--- src/rtl/phan_kenh_pkg.sv ---
// Shared constants, FSM state type and channel-index legality check for the
// 12-channel registered demultiplexer.
package phan_kenh_pkg;

    localparam int unsigned NCH   = 12;
    localparam int unsigned SEL_W = 4;

    typedef enum logic [0:0] {
        StFill,
        StCommit
    } state_e;

    // Channel index is legal when it addresses one of the NCH outputs.
    function automatic logic sel_legal(input logic [SEL_W-1:0] sel);
        return sel < SEL_W'(NCH);
    endfunction

endpackage

--- src/rtl/phan_kenh_bank.sv ---
// Shadow bank plus held output bank. Writes land in the shadow; copy_en moves
// the whole shadow into the outputs on one edge.
module phan_kenh_bank
    import phan_kenh_pkg::*;
#(
    parameter int unsigned W = 4
) (
    input  logic             clk,
    input  logic             rst,
    input  logic             wr_en,
    input  logic [SEL_W-1:0] wr_sel,
    input  logic [W-1:0]     wr_data,
    input  logic             copy_en,
    output logic [W-1:0]     q [NCH]
);

    logic [W-1:0] shadow_q [NCH];

    // Shadow write: one channel per accepted word, decoded per entry.
    always_ff @(posedge clk or posedge rst) begin
        if (rst) begin
            for (int k = 0; k < NCH; k++) shadow_q[k] <= '0;
        end else begin
            for (int k = 0; k < NCH; k++) begin
                if (wr_en && (wr_sel == SEL_W'(k))) shadow_q[k] <= wr_data;
            end
        end
    end

    // Output bank: atomic copy of every shadow entry.
    always_ff @(posedge clk or posedge rst) begin
        if (rst) begin
            for (int k = 0; k < NCH; k++) q[k] <= '0;
        end else if (copy_en) begin
            for (int k = 0; k < NCH; k++) q[k] <= shadow_q[k];
        end
    end

endmodule

--- src/rtl/phan_kenh_12kenh.sv ---
// 12-channel registered demultiplexer: (channel, data) words are written into a
// shadow bank and a commit copies the bank to 12 held outputs.
// Build option PHANKENH_AUTO_SCAN_EN: commit port removed, an internal counter
// picks the channel and a write to the last channel triggers the commit.
module phan_kenh_12kenh
    import phan_kenh_pkg::*;
#(
    parameter int unsigned W   = 4,
    parameter int unsigned NCH = 12
) (
    input  logic             clk,
    input  logic             rst,
    input  logic             in_valid,
    output logic             in_ready,
    input  logic [SEL_W-1:0] in_sel,
    input  logic [W-1:0]     in_data,
`ifndef PHANKENH_AUTO_SCAN_EN
    input  logic             commit,
`endif
    output logic [W-1:0]     o0,
    output logic [W-1:0]     o1,
    output logic [W-1:0]     o2,
    output logic [W-1:0]     o3,
    output logic [W-1:0]     o4,
    output logic [W-1:0]     o5,
    output logic [W-1:0]     o6,
    output logic [W-1:0]     o7,
    output logic [W-1:0]     o8,
    output logic [W-1:0]     o9,
    output logic [W-1:0]     o10,
    output logic [W-1:0]     o11,
    output logic             upd,
    output logic             err
);

    if (NCH != phan_kenh_pkg::NCH) begin : g_nch_check
        $error("NCH parameter must equal phan_kenh_pkg::NCH");
    end

    state_e           state_q, state_d;
    logic             xfer;
    logic             go;
    logic             wr_en;
    logic [SEL_W-1:0] wr_sel;
    logic             copy_en;
    logic             upd_q;
    logic             err_q, err_d;
    logic [W-1:0]     q [phan_kenh_pkg::NCH];

    assign xfer = in_valid & in_ready;

`ifdef PHANKENH_AUTO_SCAN_EN
    logic [SEL_W-1:0] cnt_q;

    // Scan counter: advances per accepted word, wraps after the last channel.
    always_ff @(posedge clk or posedge rst) begin
        if (rst) begin
            cnt_q <= '0;
        end else if (xfer) begin
            cnt_q <= (cnt_q == SEL_W'(phan_kenh_pkg::NCH - 1)) ? '0 : cnt_q + 1'b1;
        end
    end

    assign wr_sel = cnt_q;
    assign wr_en  = xfer;
    assign go     = xfer && (cnt_q == SEL_W'(phan_kenh_pkg::NCH - 1));
    assign err_d  = err_q;
`else
    assign wr_sel = in_sel;
    // Illegal indices are still accepted, but the data is dropped.
    assign wr_en  = xfer & sel_legal(in_sel);
    assign go     = commit;
    assign err_d  = err_q | (xfer & ~sel_legal(in_sel));
`endif

    // FSM state register.
    always_ff @(posedge clk or posedge rst) begin
        if (rst) state_q <= StFill;
        else     state_q <= state_d;
    end

    // FSM next state: COMMIT always lasts exactly one cycle.
    always_comb begin
        state_d = state_q;
        unique case (state_q)
            StFill:   if (go) state_d = StCommit;
            StCommit: state_d = StFill;
            default:  state_d = StFill;
        endcase
    end

    // FSM outputs: stall the source during COMMIT and copy on its closing edge.
    always_comb begin
        in_ready = 1'b1;
        copy_en  = 1'b0;
        if (state_q == StCommit) begin
            in_ready = 1'b0;
            copy_en  = 1'b1;
        end
    end

    // Update pulse follows every copy; err is sticky until reset.
    always_ff @(posedge clk or posedge rst) begin
        if (rst) begin
            upd_q <= 1'b0;
            err_q <= 1'b0;
        end else begin
            upd_q <= copy_en;
            err_q <= err_d;
        end
    end

    assign upd = upd_q;
    assign err = err_q;

    phan_kenh_bank #(
        .W (W)
    ) u_bank (
        .clk     (clk),
        .rst     (rst),
        .wr_en   (wr_en),
        .wr_sel  (wr_sel),
        .wr_data (in_data),
        .copy_en (copy_en),
        .q       (q)
    );

    assign o0  = q[0];
    assign o1  = q[1];
    assign o2  = q[2];
    assign o3  = q[3];
    assign o4  = q[4];
    assign o5  = q[5];
    assign o6  = q[6];
    assign o7  = q[7];
    assign o8  = q[8];
    assign o9  = q[9];
    assign o10 = q[10];
    assign o11 = q[11];

endmodule

--- config.mk ---
export PLATFORM = asap7
export DESIGN_NAME = phan_kenh_12kenh
export DESIGN_NICKNAME = d
export VERILOG_FILES = /design/src/rtl/phan_kenh_pkg.sv /design/src/rtl/phan_kenh_bank.sv /design/src/rtl/phan_kenh_12kenh.sv
export SDC_FILE = /design/constraint.sdc
export NUM_CORES = 1
export LEC_CHECK = 0
export BUFFER_PORTS_ARGS = -buffer_cell BUFx2_ASAP7_75t_R
export CORE_UTILIZATION = 58
export CORNER = WC
export DETAILED_ROUTE_END_ITERATION = 6
export PLACE_DENSITY = 0.81
export SLEW_MARGIN = 0
export SYNTH_ARGS = -nofsm -noshare
export SYNTH_HDL_FRONTEND = slang
export SYNTH_SLANG_ARGS = --single-unit
--- constraint.sdc ---
# times in ps, capacitances in fF
create_clock -name clk -period 750 [get_ports clk]
set_clock_uncertainty 5 [all_clocks]
set_input_delay 150 -clock clk [delete_from_list [all_inputs] [get_ports clk]]
set_output_delay 150 -clock clk [all_outputs]
set_load 5 [all_outputs]
==> Word level (Yosys, flattened, before mapping) <==
Index checks and enable logic that the tools add are counted.
{ "totals": {"elab_cells": 62, "in_bits": 12, "reg_bits": 99, "out_inout_bits": 51} }
{ "op_classes": {"n_reduce_logical": 13, "eq_ne": 11, "n_bitwise": 6, "mux": 4, "magnitude_cmp": 1} }
{ "op_table": {"columns": ["op", "count"], "rows": [
  ["$eq A4 B3 Y1 const B", 4],
  ["$eq A4 B4 Y1 const B", 4],
  ["$logic_and A1 B1 Y1", 12],
  ["$eq A4 B2 Y1 const B", 2],
  ["$eq A4 B1 Y1 const B", 1],
  ["$logic_not A4 Y1", 1],
  ["$lt A4 B4 Y1 const B", 1],
  ["$and A1 B1 Y1", 3],
  ["$mux W1", 3],
  ["$not A1 Y1", 2],
  ["$pmux W1 S2", 1],
  ["$or A1 B1 Y1", 1]
]} }

==> Depth between registers and ports, before layout <==
Gate-level depths: netlist of the first run.
{ "depth": {"ltp_word": 4, "depth_mapped": 6, "mapped_depth_nobuf": 4} }

==> Modules after synthesis <==
A second synthesis of the first run with hierarchy kept.
{ "unflattened": {"hier_cells": 399, "area_unflattened_um2": 63.088} }
{ "modules_own_cells": {"columns": ["module", "n_inst", "cells_each", "area_each_um2", "seq_area_each_um2"], "rows": [
  ["phan_kenh_bank", 1, 386, 61.265, 36.392],
  ["phan_kenh_12kenh", 1, 13, 1.822, 1.137]
]} }

==> Worst setup path after synthesis of the first run <==
OpenSTA, ideal clock, no wires.
{ "synth_path": {"kind": "register to register", "startpoint": "reg state_q", "endpoint": "reg u_bank.shadow_q[36] (netlist name)", "stages_incl_launch_ff": 7, "period_less_slack_ps": 411.2, "setup_slack_ps": 338.8, "n_path_buf": 2, "required_time_ps": 710.9, "arrival_time_ps": 372.0, "setup_time_ps": 34.1, "path_cell_list": "DFFASRHQNx1 INVx1 BUFx2 OR4x1 BUFx3 NAND2x1 OA21x2"} }
{ "synth_between": {"elab_chain_cells": 4} }
{ "synth_lines": {"columns": ["element", "line_no", "text"], "rows": [
  ["start, declared", "phan_kenh_12kenh.sv:40", "state_e state_q, state_d;"],
  ["start signal, assigned", "phan_kenh_12kenh.sv:78", "if (rst) state_q <= StFill;"],
  ["start signal, assigned", "phan_kenh_12kenh.sv:79", "else state_q <= state_d;"],
  ["$mux W1", "phan_kenh_12kenh.sv:96", "if (state_q == StCommit) begin"],
  ["$and A1 B1 Y1", "phan_kenh_12kenh.sv:50", "assign xfer = in_valid & in_ready;"],
  ["$and A1 B1 Y1", "phan_kenh_12kenh.sv:71", "assign wr_en = xfer & sel_legal(in_sel);"],
  ["$logic_and A1 B1 Y1", "phan_kenh_bank.sv:25", "if (wr_en && (wr_sel == SEL_W'(k))) shadow_q[k] <= wr_data;"],
  ["end signal, assigned by index", "phan_kenh_bank.sv:25", null],
  ["end, declared", "phan_kenh_bank.sv:17", "logic [W-1:0] shadow_q [NCH];"]
]} }
No other way between the ends.
A chain may end at the register's enable or synchronous reset.

==> Final worst setup path of the first run <==
{ "layout_path": {"startpoint": "reg state_q", "endpoint": "out in_ready"} }
{ "layout_between": {"elab_chain_cells": 1} }
{ "layout_lines": {"columns": ["element", "line_no", "text"], "rows": [
  ["$mux W1", "phan_kenh_12kenh.sv:96", null],
  ["end, declared", "phan_kenh_12kenh.sv:14", "output logic in_ready,"]
]} }
No other way between the ends.

==> summary.txt, run 1 <==
Layout
  • Area grow syn2layout: 17.0%
  • Commonest cells after routing, fill and taps aside: DFFASRHQNx1 (99), TIEHIx1 (99), OA21x2 (96)
  • Number of antenna diodes: 0
  • Layout cell share with drive strength beyond 1: 0.329
  • Layout Utilization: 0.689
  • # nets final: 562

Floorplan
  • Num rows: 38
  • IO Pins: 63
  • Initial Utilization: 0.589
  • Core Area: 106 um^2
  • Die height: 12.4 um
  • Die Wd: 12.4 um
  • Die ar.: 154 um^2

Worst setup path
  • Top delay family on crit path: buffers and inverters
  • Req. time, crit path: 595 ps
  • Slowest stage delay, CP: 116 ps
  • CP bufs+invs: 2
  • CP Capture Type: output pin
  • Critical-path maximum fanout: 20
  • Crit path launch type: flip-flop
  • Most frequent CP cell: BUFx2
  • Arrival time at the worst endpoint: 383 ps
  • Critical path's slowest cell: DFFASRHQNx1
  • Worst path cell trace: BUFx2 > BUFx2
  • Crit Path Class: reg2out

Timing
  • Tcrit/Tclk final: 0.717
  • RSZ-0062 raised after global routing: no
  • Max Fclk: 1860 MHz
  • Final Hold Fails: 0
  • Worst slew margin: 0.181
  • Setup ws final: 212 ps
  • Worst Tran Pin Value: 262 ps
  • # setup viols final: 0
  • Slew Limit Fails: 0
  • Crit path time final: 538 ps
  • Final total negative setup slack: 0 ps

Global route
  • Vias in the first global route: 3591
  • Total track usage: 0.0864
  • Global-route wire length before repair: 1.70 mm
  • Pin count of the biggest net entering global routing: 78
  • Grt total ovfl: 0

Placement
  • Dpl hpwl: 727 um
  • Port Buffers: 62
  • GP Congestion: 0.531
  • Place WS: 297 ps

CTS
  • Worst-path clk slew: 68 ps
  • Post-CTS Setup Bufs: 0
  • Sink Count: 99
  • H-tree depth: 3
  • TritonCTS clock tree: built
  • Skew-Pair Late Insertion Delay: 102 ps
  • CTS Buf Count: 9
  • Root Driver: BUFx2
  • CTS resizes: 0
  • CTS Buffer Depth: 2
  • Hold Buf Count CTS: 0

Yosys
  • Sequential share of the synthesized area: 0.599
  • Post-synthesis cell area: 62.7 um^2
  • YS warnings: 1
  • Mean Syn Cell Area: 0.156 um^2
  • Synth Instances: 402
  • Synth cell types: 16
  • Synthesized flop and latch total: 99

Drt
  • Vias: 3852
  • Routed wire length: 1.03 mm
  • Remaining DRCs: 0
  • Routed length on M2: 368 um
  • DRT iter0 DRCs: 76
  • M4 wire length: 110 um
  • Final ANT Viol Nets: 0
  • M3 Routed Length: 511 um
  • Vias per inst: 6.11
  • Drt first pass iters: 3
  • Drt wl/cell: 1.63 um

Run
  • MaxCap Viol Count: 0

Power
  • Peak supply drop: 2.11 mV
  • LEAKAGE: 614 nW
  • Power Density: 4490 mW/mm^2
  • Tot Pwr: 0.000329 W

Run status
  • Status: finished, final reports clean

Hold path
  • Hold crit path type: in2reg
-- worst register-to-register path: stages (launching register included) --
cell         delay [ps]
DFFASRHQNx1         116
BUFx2                91
NAND2x2              37
OR5x1               119
NAND2x1              33
OA21x2               36
-- logic make-up (layout without fill, tap and decap cells) --
group,after synthesis,in the layout,synth area share
buffers and inverters,89,143,0.0763
DFF,99,99,0.599
AOI/OAI and AO/OA,96,96,0.156
and+or+nand+nor,117,117,0.168
other,1,99,0.000698
-- layer usage --
metal / part of all wire / track usage
M2: 0.36 / 0.199
M7: 0 / 0
M3: 0.50 / 0.170
M6: 0 / 0
M5: 0.035 / 0.0318
M4: 0.11 / 0.0282
-- where the power goes --
part	internal, W	switching [W]
sequential	0.000151	0.0000155
clock	0.0000194	0.0000379
combinational	0.0000460	0.0000587
-- synthesized netlist by cell type --
cell         count  share of area
DFFASRHQNx1     99           0.60
OA21x2          96           0.16
NAND2x1         91           0.13
INVx1           63          0.044
BUFx2           21          0.024
OR3x1            9          0.013
OR4x1            5         0.0081
OR5x1            5         0.0093
BUFx3            4         0.0056
NOR2x1           2         0.0028
OR2x2            2         0.0028
AND2x2           1         0.0014
AND4x1           1         0.0016
BUFx6f           1         0.0023
NAND2x2          1         0.0023
TIEHIx1          1        0.00070
-- per-stage QoR --
stage | instances | area, um^2 | hold slack [ps]
3_5_place_dp | 615 | 72.0 | 96.8
2_1_floorplan | 500 | 67.0 | 91.4
3_3_place_gp | 615 | 72.0 | 95.7
4_1_cts | 630 | 73.3 | 53.3
5_1_grt | 630 | 73.3 | 46.5
6_report | 630 | 73.3 | 55.8
-- final timing paths --
kind	startpoint	endpoint	slack (ps)	depth (start not counted)
min	commit	state_q	56	2
max in group asynchronous	rst	u_bank.q[17]	466	3
min in group asynchronous	rst	state_q	94	2
max	state_q	in_ready	212	2
min reg2reg	u_bank.shadow_q[30]	u_bank.q[30]	89	2
max reg2reg	state_q	u_bank.shadow_q[9]	288	5
-- area by class of cell --
type	instances	area, um^2
inverters	63	2.84
tie cells	99	4.33
clock buffers	11	1.04
well taps	76	2.22
fillers	549	33.0
repair buffers	65	4.77
clock inverters	4	0.292
flip-flops and latches	99	37.5
multi-input cells	213	20.3
-- flip-flops by register name, summed over array words and instances, names as in the netlist --
register	flops
u_bank.shadow_q	48
err	1
state_q	1
upd	1
u_bank.q	48
Note: power is estimated with default switching activity, not from simulation.
==> inputs of run 2 (changes only) <==
- CORE_UTILIZATION: 58 -> 52
- PLACE_DENSITY: 0.81 -> 0.77
- clock period: 750 -> 440 ps (I/O delays scaled with it)
==> run 2 against run 1 <==
Net effect: critical path depth did not move; register-to-register slack got worse by 240 ps; clock power rose by 100%; critical path type unchanged.
==> summary.txt, run 2 (synthesis gave the netlist of run 1 again) <==
Hold path
  • Min-Delay Path Depth: 2 (unchanged)
  • Worst Hold End: state_q
  • Hold crit path type: in2reg
  • Hold Startpoint: commit

Power
  • Peak supply drop: 3.68 mV (+74%)
  • LEAKAGE: 630 nW (+2.6%)
  • Power Density: 7800 mW/mm^2 (+74%)

Timing
  • # setup viols final: 0 (unchanged)
  • RSZ-0062 raised after global routing: no
  • Slew Limit Fails: 0 (unchanged)
  • Tcrit/Tclk final: 0.919
  • Final total negative setup slack: 0 ps (unchanged)
  • Worst Tran Pin Value: 172 ps (-90.4 ps)
  • Setup ws final: 35.8 ps (-177 ps)
  • Final Hold Fails: 0 (unchanged)
  • Crit path time final: 404 ps
  • Max Fclk: 2470 MHz
  • Worst slew margin: 0.464 (+0.282)

Layout
  • # nets final: 566 (+0.71%)
  • Number of antenna diodes: 0 (unchanged)
  • Biggest registers after layout: u_bank.q: 48 flops, u_bank.shadow_q: 48 flops
  • Commonest cells after routing, fill and taps aside: DFFASRHQNx1 (99), TIEHIx1 (99), OA21x2 (96)
  • Final instance area: 74.3 um^2 (+1.3%)
  • Layout filler cell count: 600 (+9.3%)
  • Area grow syn2layout: 18.5%
  • Layout cell share with drive strength beyond 1: 0.333 (+0.00481)

Floorplan
  • Core Area: 118 um^2 (+11%)
  • Die ar.: 168 um^2 (+9.6%)
  • IO Pins: 63 (unchanged)
  • Die Wd: 13.0 um (+4.7%)
  • Die height: 13.0 um (+4.7%)
  • Num rows: 40 (+5.3%)
  • Initial Utilization: 0.532 (-0.0572)

CTS
  • TritonCTS clock tree: built
  • Root Driver: BUFx4
  • Sink Count: 99 (unchanged)
  • H-tree depth: 3 (unchanged)
  • CTS Buffer Depth: 2 (unchanged)
  • CTS Buf Count: 9 (unchanged)
  • Skew-Pair Late Insertion Delay: 95 ps (-8 ps)
  • Worst-path clk slew: 40 ps (-29 ps)

Worst setup path
  • Req. time, crit path: 347 ps (-248 ps)
  • Worst R2R Start: state_q
  • Slowest stage delay, CP: 103 ps (-13 ps)
  • Top delay family on crit path: buffers and inverters
  • CP Capture Type: output pin
  • Crit Path Class: reg2out
  • Worst path cell trace: BUFx4f > BUFx2
  • Reg2Reg Setup Slack: 50 ps (-238 ps)
  • Critical path's slowest cell: DFFASRHQNx1
  • Arrival time at the worst endpoint: 311 ps (-71 ps)
  • R2r worst-path depth: 4 (-1)
  • Critical-path maximum fanout: 19 (-5.0%)
  • CP bufs+invs: 2 (unchanged)
  • Worst R2R End: u_bank.q[25]
  • Crit path launch type: flip-flop

Drt
  • DRT iter0 DRCs: 168 (+120%)
  • Remaining DRCs: 0 (unchanged)
  • Routed wire length: 1.03 mm (+0.68%)
  • M4 wire length: 125 um (+14%)
  • Vias per inst: 6.07 (-0.77%)
  • Routed length on M2: 370 um (+0.54%)
  • Final ANT Viol Nets: 0 (unchanged)
  • M3 Routed Length: 504 um (-1.4%)
  • Drt wl/cell: 1.62 um (-0.58%)
  • Vias: 3871 (+0.49%)
  • Drt first pass iters: 4 (+1)

Global route
  • Global-route wire length before repair: 1.69 mm (-0.41%)
  • Grt total ovfl: 0 (unchanged)
  • Vias in the first global route: 3560 (-0.86%)
  • Total track usage: 0.0783 (-0.00809)
  • Pin count of the biggest net entering global routing: 50 (-36%)

Run status
  • Status: finished, final reports clean

Placement
  • GP Congestion: 0.548 (+3.1%)
  • Dpl hpwl: 732 um (+0.69%)
  • Placed cell area: 72.4 um^2 (+0.61%)
  • Port Buffers: 62 (unchanged)
  • Place WS: 48.2 ps (-249 ps)

Run
  • MaxCap Viol Count: 0 (unchanged)
-- run 2: through the flow --
step | util | cells | power [W] | hold WS [ps]
after global routing | 0.630 | 638 | 0.000598 | 3.06
after global placement | 0.615 | 622 | 0.000468 | 95.8
final | 0.630 | 638 | 0.000579 | 9.26
after CTS | 0.630 | 638 | 0.000582 | 8.99
after floorplan | - | 500 | 0.000432 | 90.5
after detailed placement | 0.615 | 622 | 0.000470 | 96.3
-- run 2: worst max-delay path by stage --
stage	startpoint	to	depth (start not counted)
after global routing	state_q	in_ready	2
after CTS	state_q	in_ready	2
final	state_q	in_ready	2
after floorplan	state_q	u_bank.shadow_q[36]	6
after global placement	in_sel[2]	u_bank.shadow_q[45]	5
after detailed placement	in_sel[3]	u_bank.shadow_q[44]	5
-- run 2: routing by layer --
metal | share of wire | track usage
M2 | 0.36 | 0.179
M3 | 0.49 | 0.150
M4 | 0.12 | 0.0325
M5 | 0.032 | 0.0269
M6 | 0 | 0
M7 | 0 | 0
-- run 2: final cells by class --
class | instances | area, um^2 | area share
flip-flops and latches | 99 | 37.5 | 0.505
multi-input cells | 213 | 20.3 | 0.274
repair buffers | 69 | 5.21 | 0.0701
inverters | 63 | 2.84 | 0.0383
clock buffers | 14 | 1.62 | 0.0218
well taps | 80 | 2.33 | 0.0314
clock inverters | 1 | 0.0729 | 0.000982
tie cells | 99 | 4.33 | 0.0583
-- run 2: timing repair --
action                     in CTS  in global routing
hold endpoints to repair        0                  0
hold buffers                    0                  0
setup buffers                   1                  0
gates resized for setup         2                  0
setup endpoints to repair       1                  0
-- run 2: worst register-to-register path: cells and delay by family (launching register included) --
family,cells,stage delay (ps)
flops,1,103
compound gates,1,76
buf+inv,3,178
-- run 2: report_power, final --
part | internal [W] | switching (W) | leakage (nW) | total [W]
sequential | 0.000258 | 0.0000257 | 275 | 0.000284
combinational | 0.0000791 | 0.000100 | 327 | 0.000180
clock | 0.0000524 | 0.0000624 | 28.6 | 0.000115
total | 0.000390 | 0.000189 | 630 | 0.000579
==> inputs of run 3 (changes only) <==
- RECOVER_POWER: default -> 25
==> run 3 against run 2 <==
Net effect: design area hardly changed; critical path depth did not move; maximum frequency down 0.24%; via count increased by 0.83%.
==> summary.txt, run 3 (synthesis gave the netlist of run 1 again) <==
Floorplan
  • IO Pins: 63 (unchanged)
  • Num rows: 40 (unchanged)
  • Core Area: 118 um^2 (unchanged)
  • Die Wd: 13.0 um (unchanged)
  • Die height: 13.0 um (unchanged)
  • Die ar.: 168 um^2 (unchanged)
  • Initial Utilization: 0.532 (unchanged)

Power
  • P_sw: 0.000189 W (+0.15%)
  • Internal: 0.000390 W (about the same)
  • Peak supply drop: 3.68 mV (about the same)
  • Power Density: 7810 mW/mm^2 (+0.12%)
  • Register share of total power: 0.491 (about the same)
  • Sw Ratio: 0.326 (+0.000398)
  • Tot Pwr: 0.000579 W (about the same)
  • LEAKAGE: 628 nW (-0.30%)
  • Clk network pwr share: 0.199 (about the same)
  • Comb pwr share: 0.310 (about the same)

Worst setup path
  • Crit Path Class: reg2out
  • Req. time, crit path: 347 ps (about the same)
  • Crit path launch type: flip-flop
  • CP Capture Type: output pin
  • Critical-path maximum fanout: 19 (unchanged)
  • Arrival time at the worst endpoint: 312 ps (about the same)

CTS
  • CTS Buffer Depth: 2 (unchanged)
  • CTS Buf Count: 9 (unchanged)
  • H-tree depth: 3 (unchanged)
  • TritonCTS clock tree: built
  • Worst-path clk slew: 39 ps (about the same)
  • Sink Count: 99 (unchanged)
  • Hold Buf Count CTS: 0 (unchanged)
  • Skew-Pair Late Insertion Delay: 95 ps (about the same)
  • Root Driver: BUFx4

Placement
  • GP Congestion: 0.548 (unchanged)
  • Dpl hpwl: 732 um (unchanged)
  • Place WS: 48.2 ps (unchanged)
  • Port Buffers: 62 (unchanged)

Hold path
  • Hold crit path type: in2reg

Drt
  • Final ANT Viol Nets: 0 (unchanged)
  • Drt first pass iters: 3 (-1)
  • Remaining DRCs: 0 (unchanged)
  • Drt wl/cell: 1.62 um (+0.19%)
  • Routed length on M2: 372 um (+0.54%)
  • Routed wire length: 1.04 mm (+0.19%)
  • M4 wire length: 125 um (unchanged)
  • Vias: 3903 (+0.83%)
  • M3 Routed Length: 502 um (-0.40%)
  • Vias per inst: 6.12 (+0.83%)
  • DRT iter0 DRCs: 175 (+4.2%)

Timing
  • # setup viols final: 0 (unchanged)
  • Hold WS: 9.15 ps (-0.111 ps)
  • Final total negative setup slack: 0 ps (unchanged)
  • Setup ws final: 34.8 ps (-0.981 ps)
  • Tcrit/Tclk final: 0.921 (+0.00223)
  • Worst slew margin: 0.393 (-0.0703)
  • Final Hold Fails: 0 (unchanged)
  • Max Fclk: 2470 MHz (-0.24%)
  • RSZ-0062 raised after global routing: no
  • Slew Limit Fails: 0 (unchanged)
  • Crit path time final: 405 ps (+0.981 ps)
  • Worst Tran Pin Value: 194 ps (+22.5 ps)

Run
  • MaxCap Viol Count: 0 (unchanged)

Global route
  • GRT M3 Usage: 0.150 (unchanged)
  • Grt total ovfl: 0 (unchanged)
  • M2 Usage GRT: 0.179 (unchanged)
  • Total track usage: 0.0783 (unchanged)
  • Vias in the first global route: 3560 (unchanged)
  • Pin count of the biggest net entering global routing: 50 (unchanged)
  • Global-route wire length before repair: 1.69 mm (unchanged)
  • Gr busiest metal: M2
  • Grt M4 use: 0.0325 (unchanged)

Layout
  • # nets final: 566 (unchanged)
  • Number of antenna diodes: 0 (unchanged)
  • Layout filler cell count: 600 (unchanged)
  • Biggest registers after layout: u_bank.q: 48 flops, u_bank.shadow_q: 48 flops
  • Layout cell share with drive strength beyond 1: 0.333 (unchanged)
  • Area grow syn2layout: 18.4% (about the same)
  • Commonest cells after routing, fill and taps aside: DFFASRHQNx1 (99), TIEHIx1 (99), OA21x2 (96)
  • Layout Utilization: 0.630 (about the same)

Run status
  • Status: finished, final reports clean
## run 3: cell count changes in the layout (fill, tap and decap cells not counted)
cell    change
BUFx2       +1
BUFx6f      -1
## run 3: per-stage QoR
| step | std cells | instance area [um^2] |
|---|---|---|
| CTS | 638 | 74.3 |
| global placement | 622 | 72.4 |
| global route | 638 | 74.2 |
| detailed placement | 622 | 72.4 |
| floorplan | 500 | 67.0 |
| finish | 638 | 74.2 |
## run 3: metal layers
layer,part of all wire,up-vias
M6,0,0
M3,0.49,218
M2,0.36,2184
M4,0.12,46
M5,0.033,0
M1,-,1455
M7,0,-
## run 3: final timing paths
check	startpoint	to	slack, ps	cells after the start
setup / recovery	state_q	in_ready	35	2
hold / removal	commit	state_q	9	2
setup reg to reg	state_q	u_bank.shadow_q[12]	49	5
hold reg to reg	u_bank.q[14]	u_bank.q[14]	95	2
max in group asynchronous	rst	u_bank.shadow_q[27]	221	3
min in group asynchronous	rst	u_bank.q[14]	18	2
## run 3: area by class of cell
class                      instances  area, um^2  share of cell area
sequential                        99        37.5               0.506
multi-input combinational        213        20.3               0.274
timing repair buffer              69        5.13              0.0692
tie                               99        4.33              0.0584
inverter                          63        2.84              0.0383
tap                               80        2.33              0.0314
clock buffer                      14        1.62              0.0218
clock inverter                     1      0.0729            0.000983
## run 3: worst max-delay path: stages (launching register included)
cell	delay, ps
DFFASRHQNx1	104
BUFx4f	55
BUFx2	54
## run 3: what timing repair did
| item | in CTS | in global routing |
|---|---|---|
| setup buffers | 1 | 0 |
| setup endpoints to repair | 1 | 0 |
| resized for setup | 2 | 0 |
## run 3: power groups by stage
stage | clock network (W) | registers [W] | logic (W)
after floorplan | 0 | 0.000288 | 0.000144
after global placement | 0 | 0.000290 | 0.000178
after detailed placement | 0 | 0.000290 | 0.000180
after CTS | 0.000116 | 0.000285 | 0.000181
after global routing | 0.000123 | 0.000287 | 0.000189
final | 0.000115 | 0.000284 | 0.000180
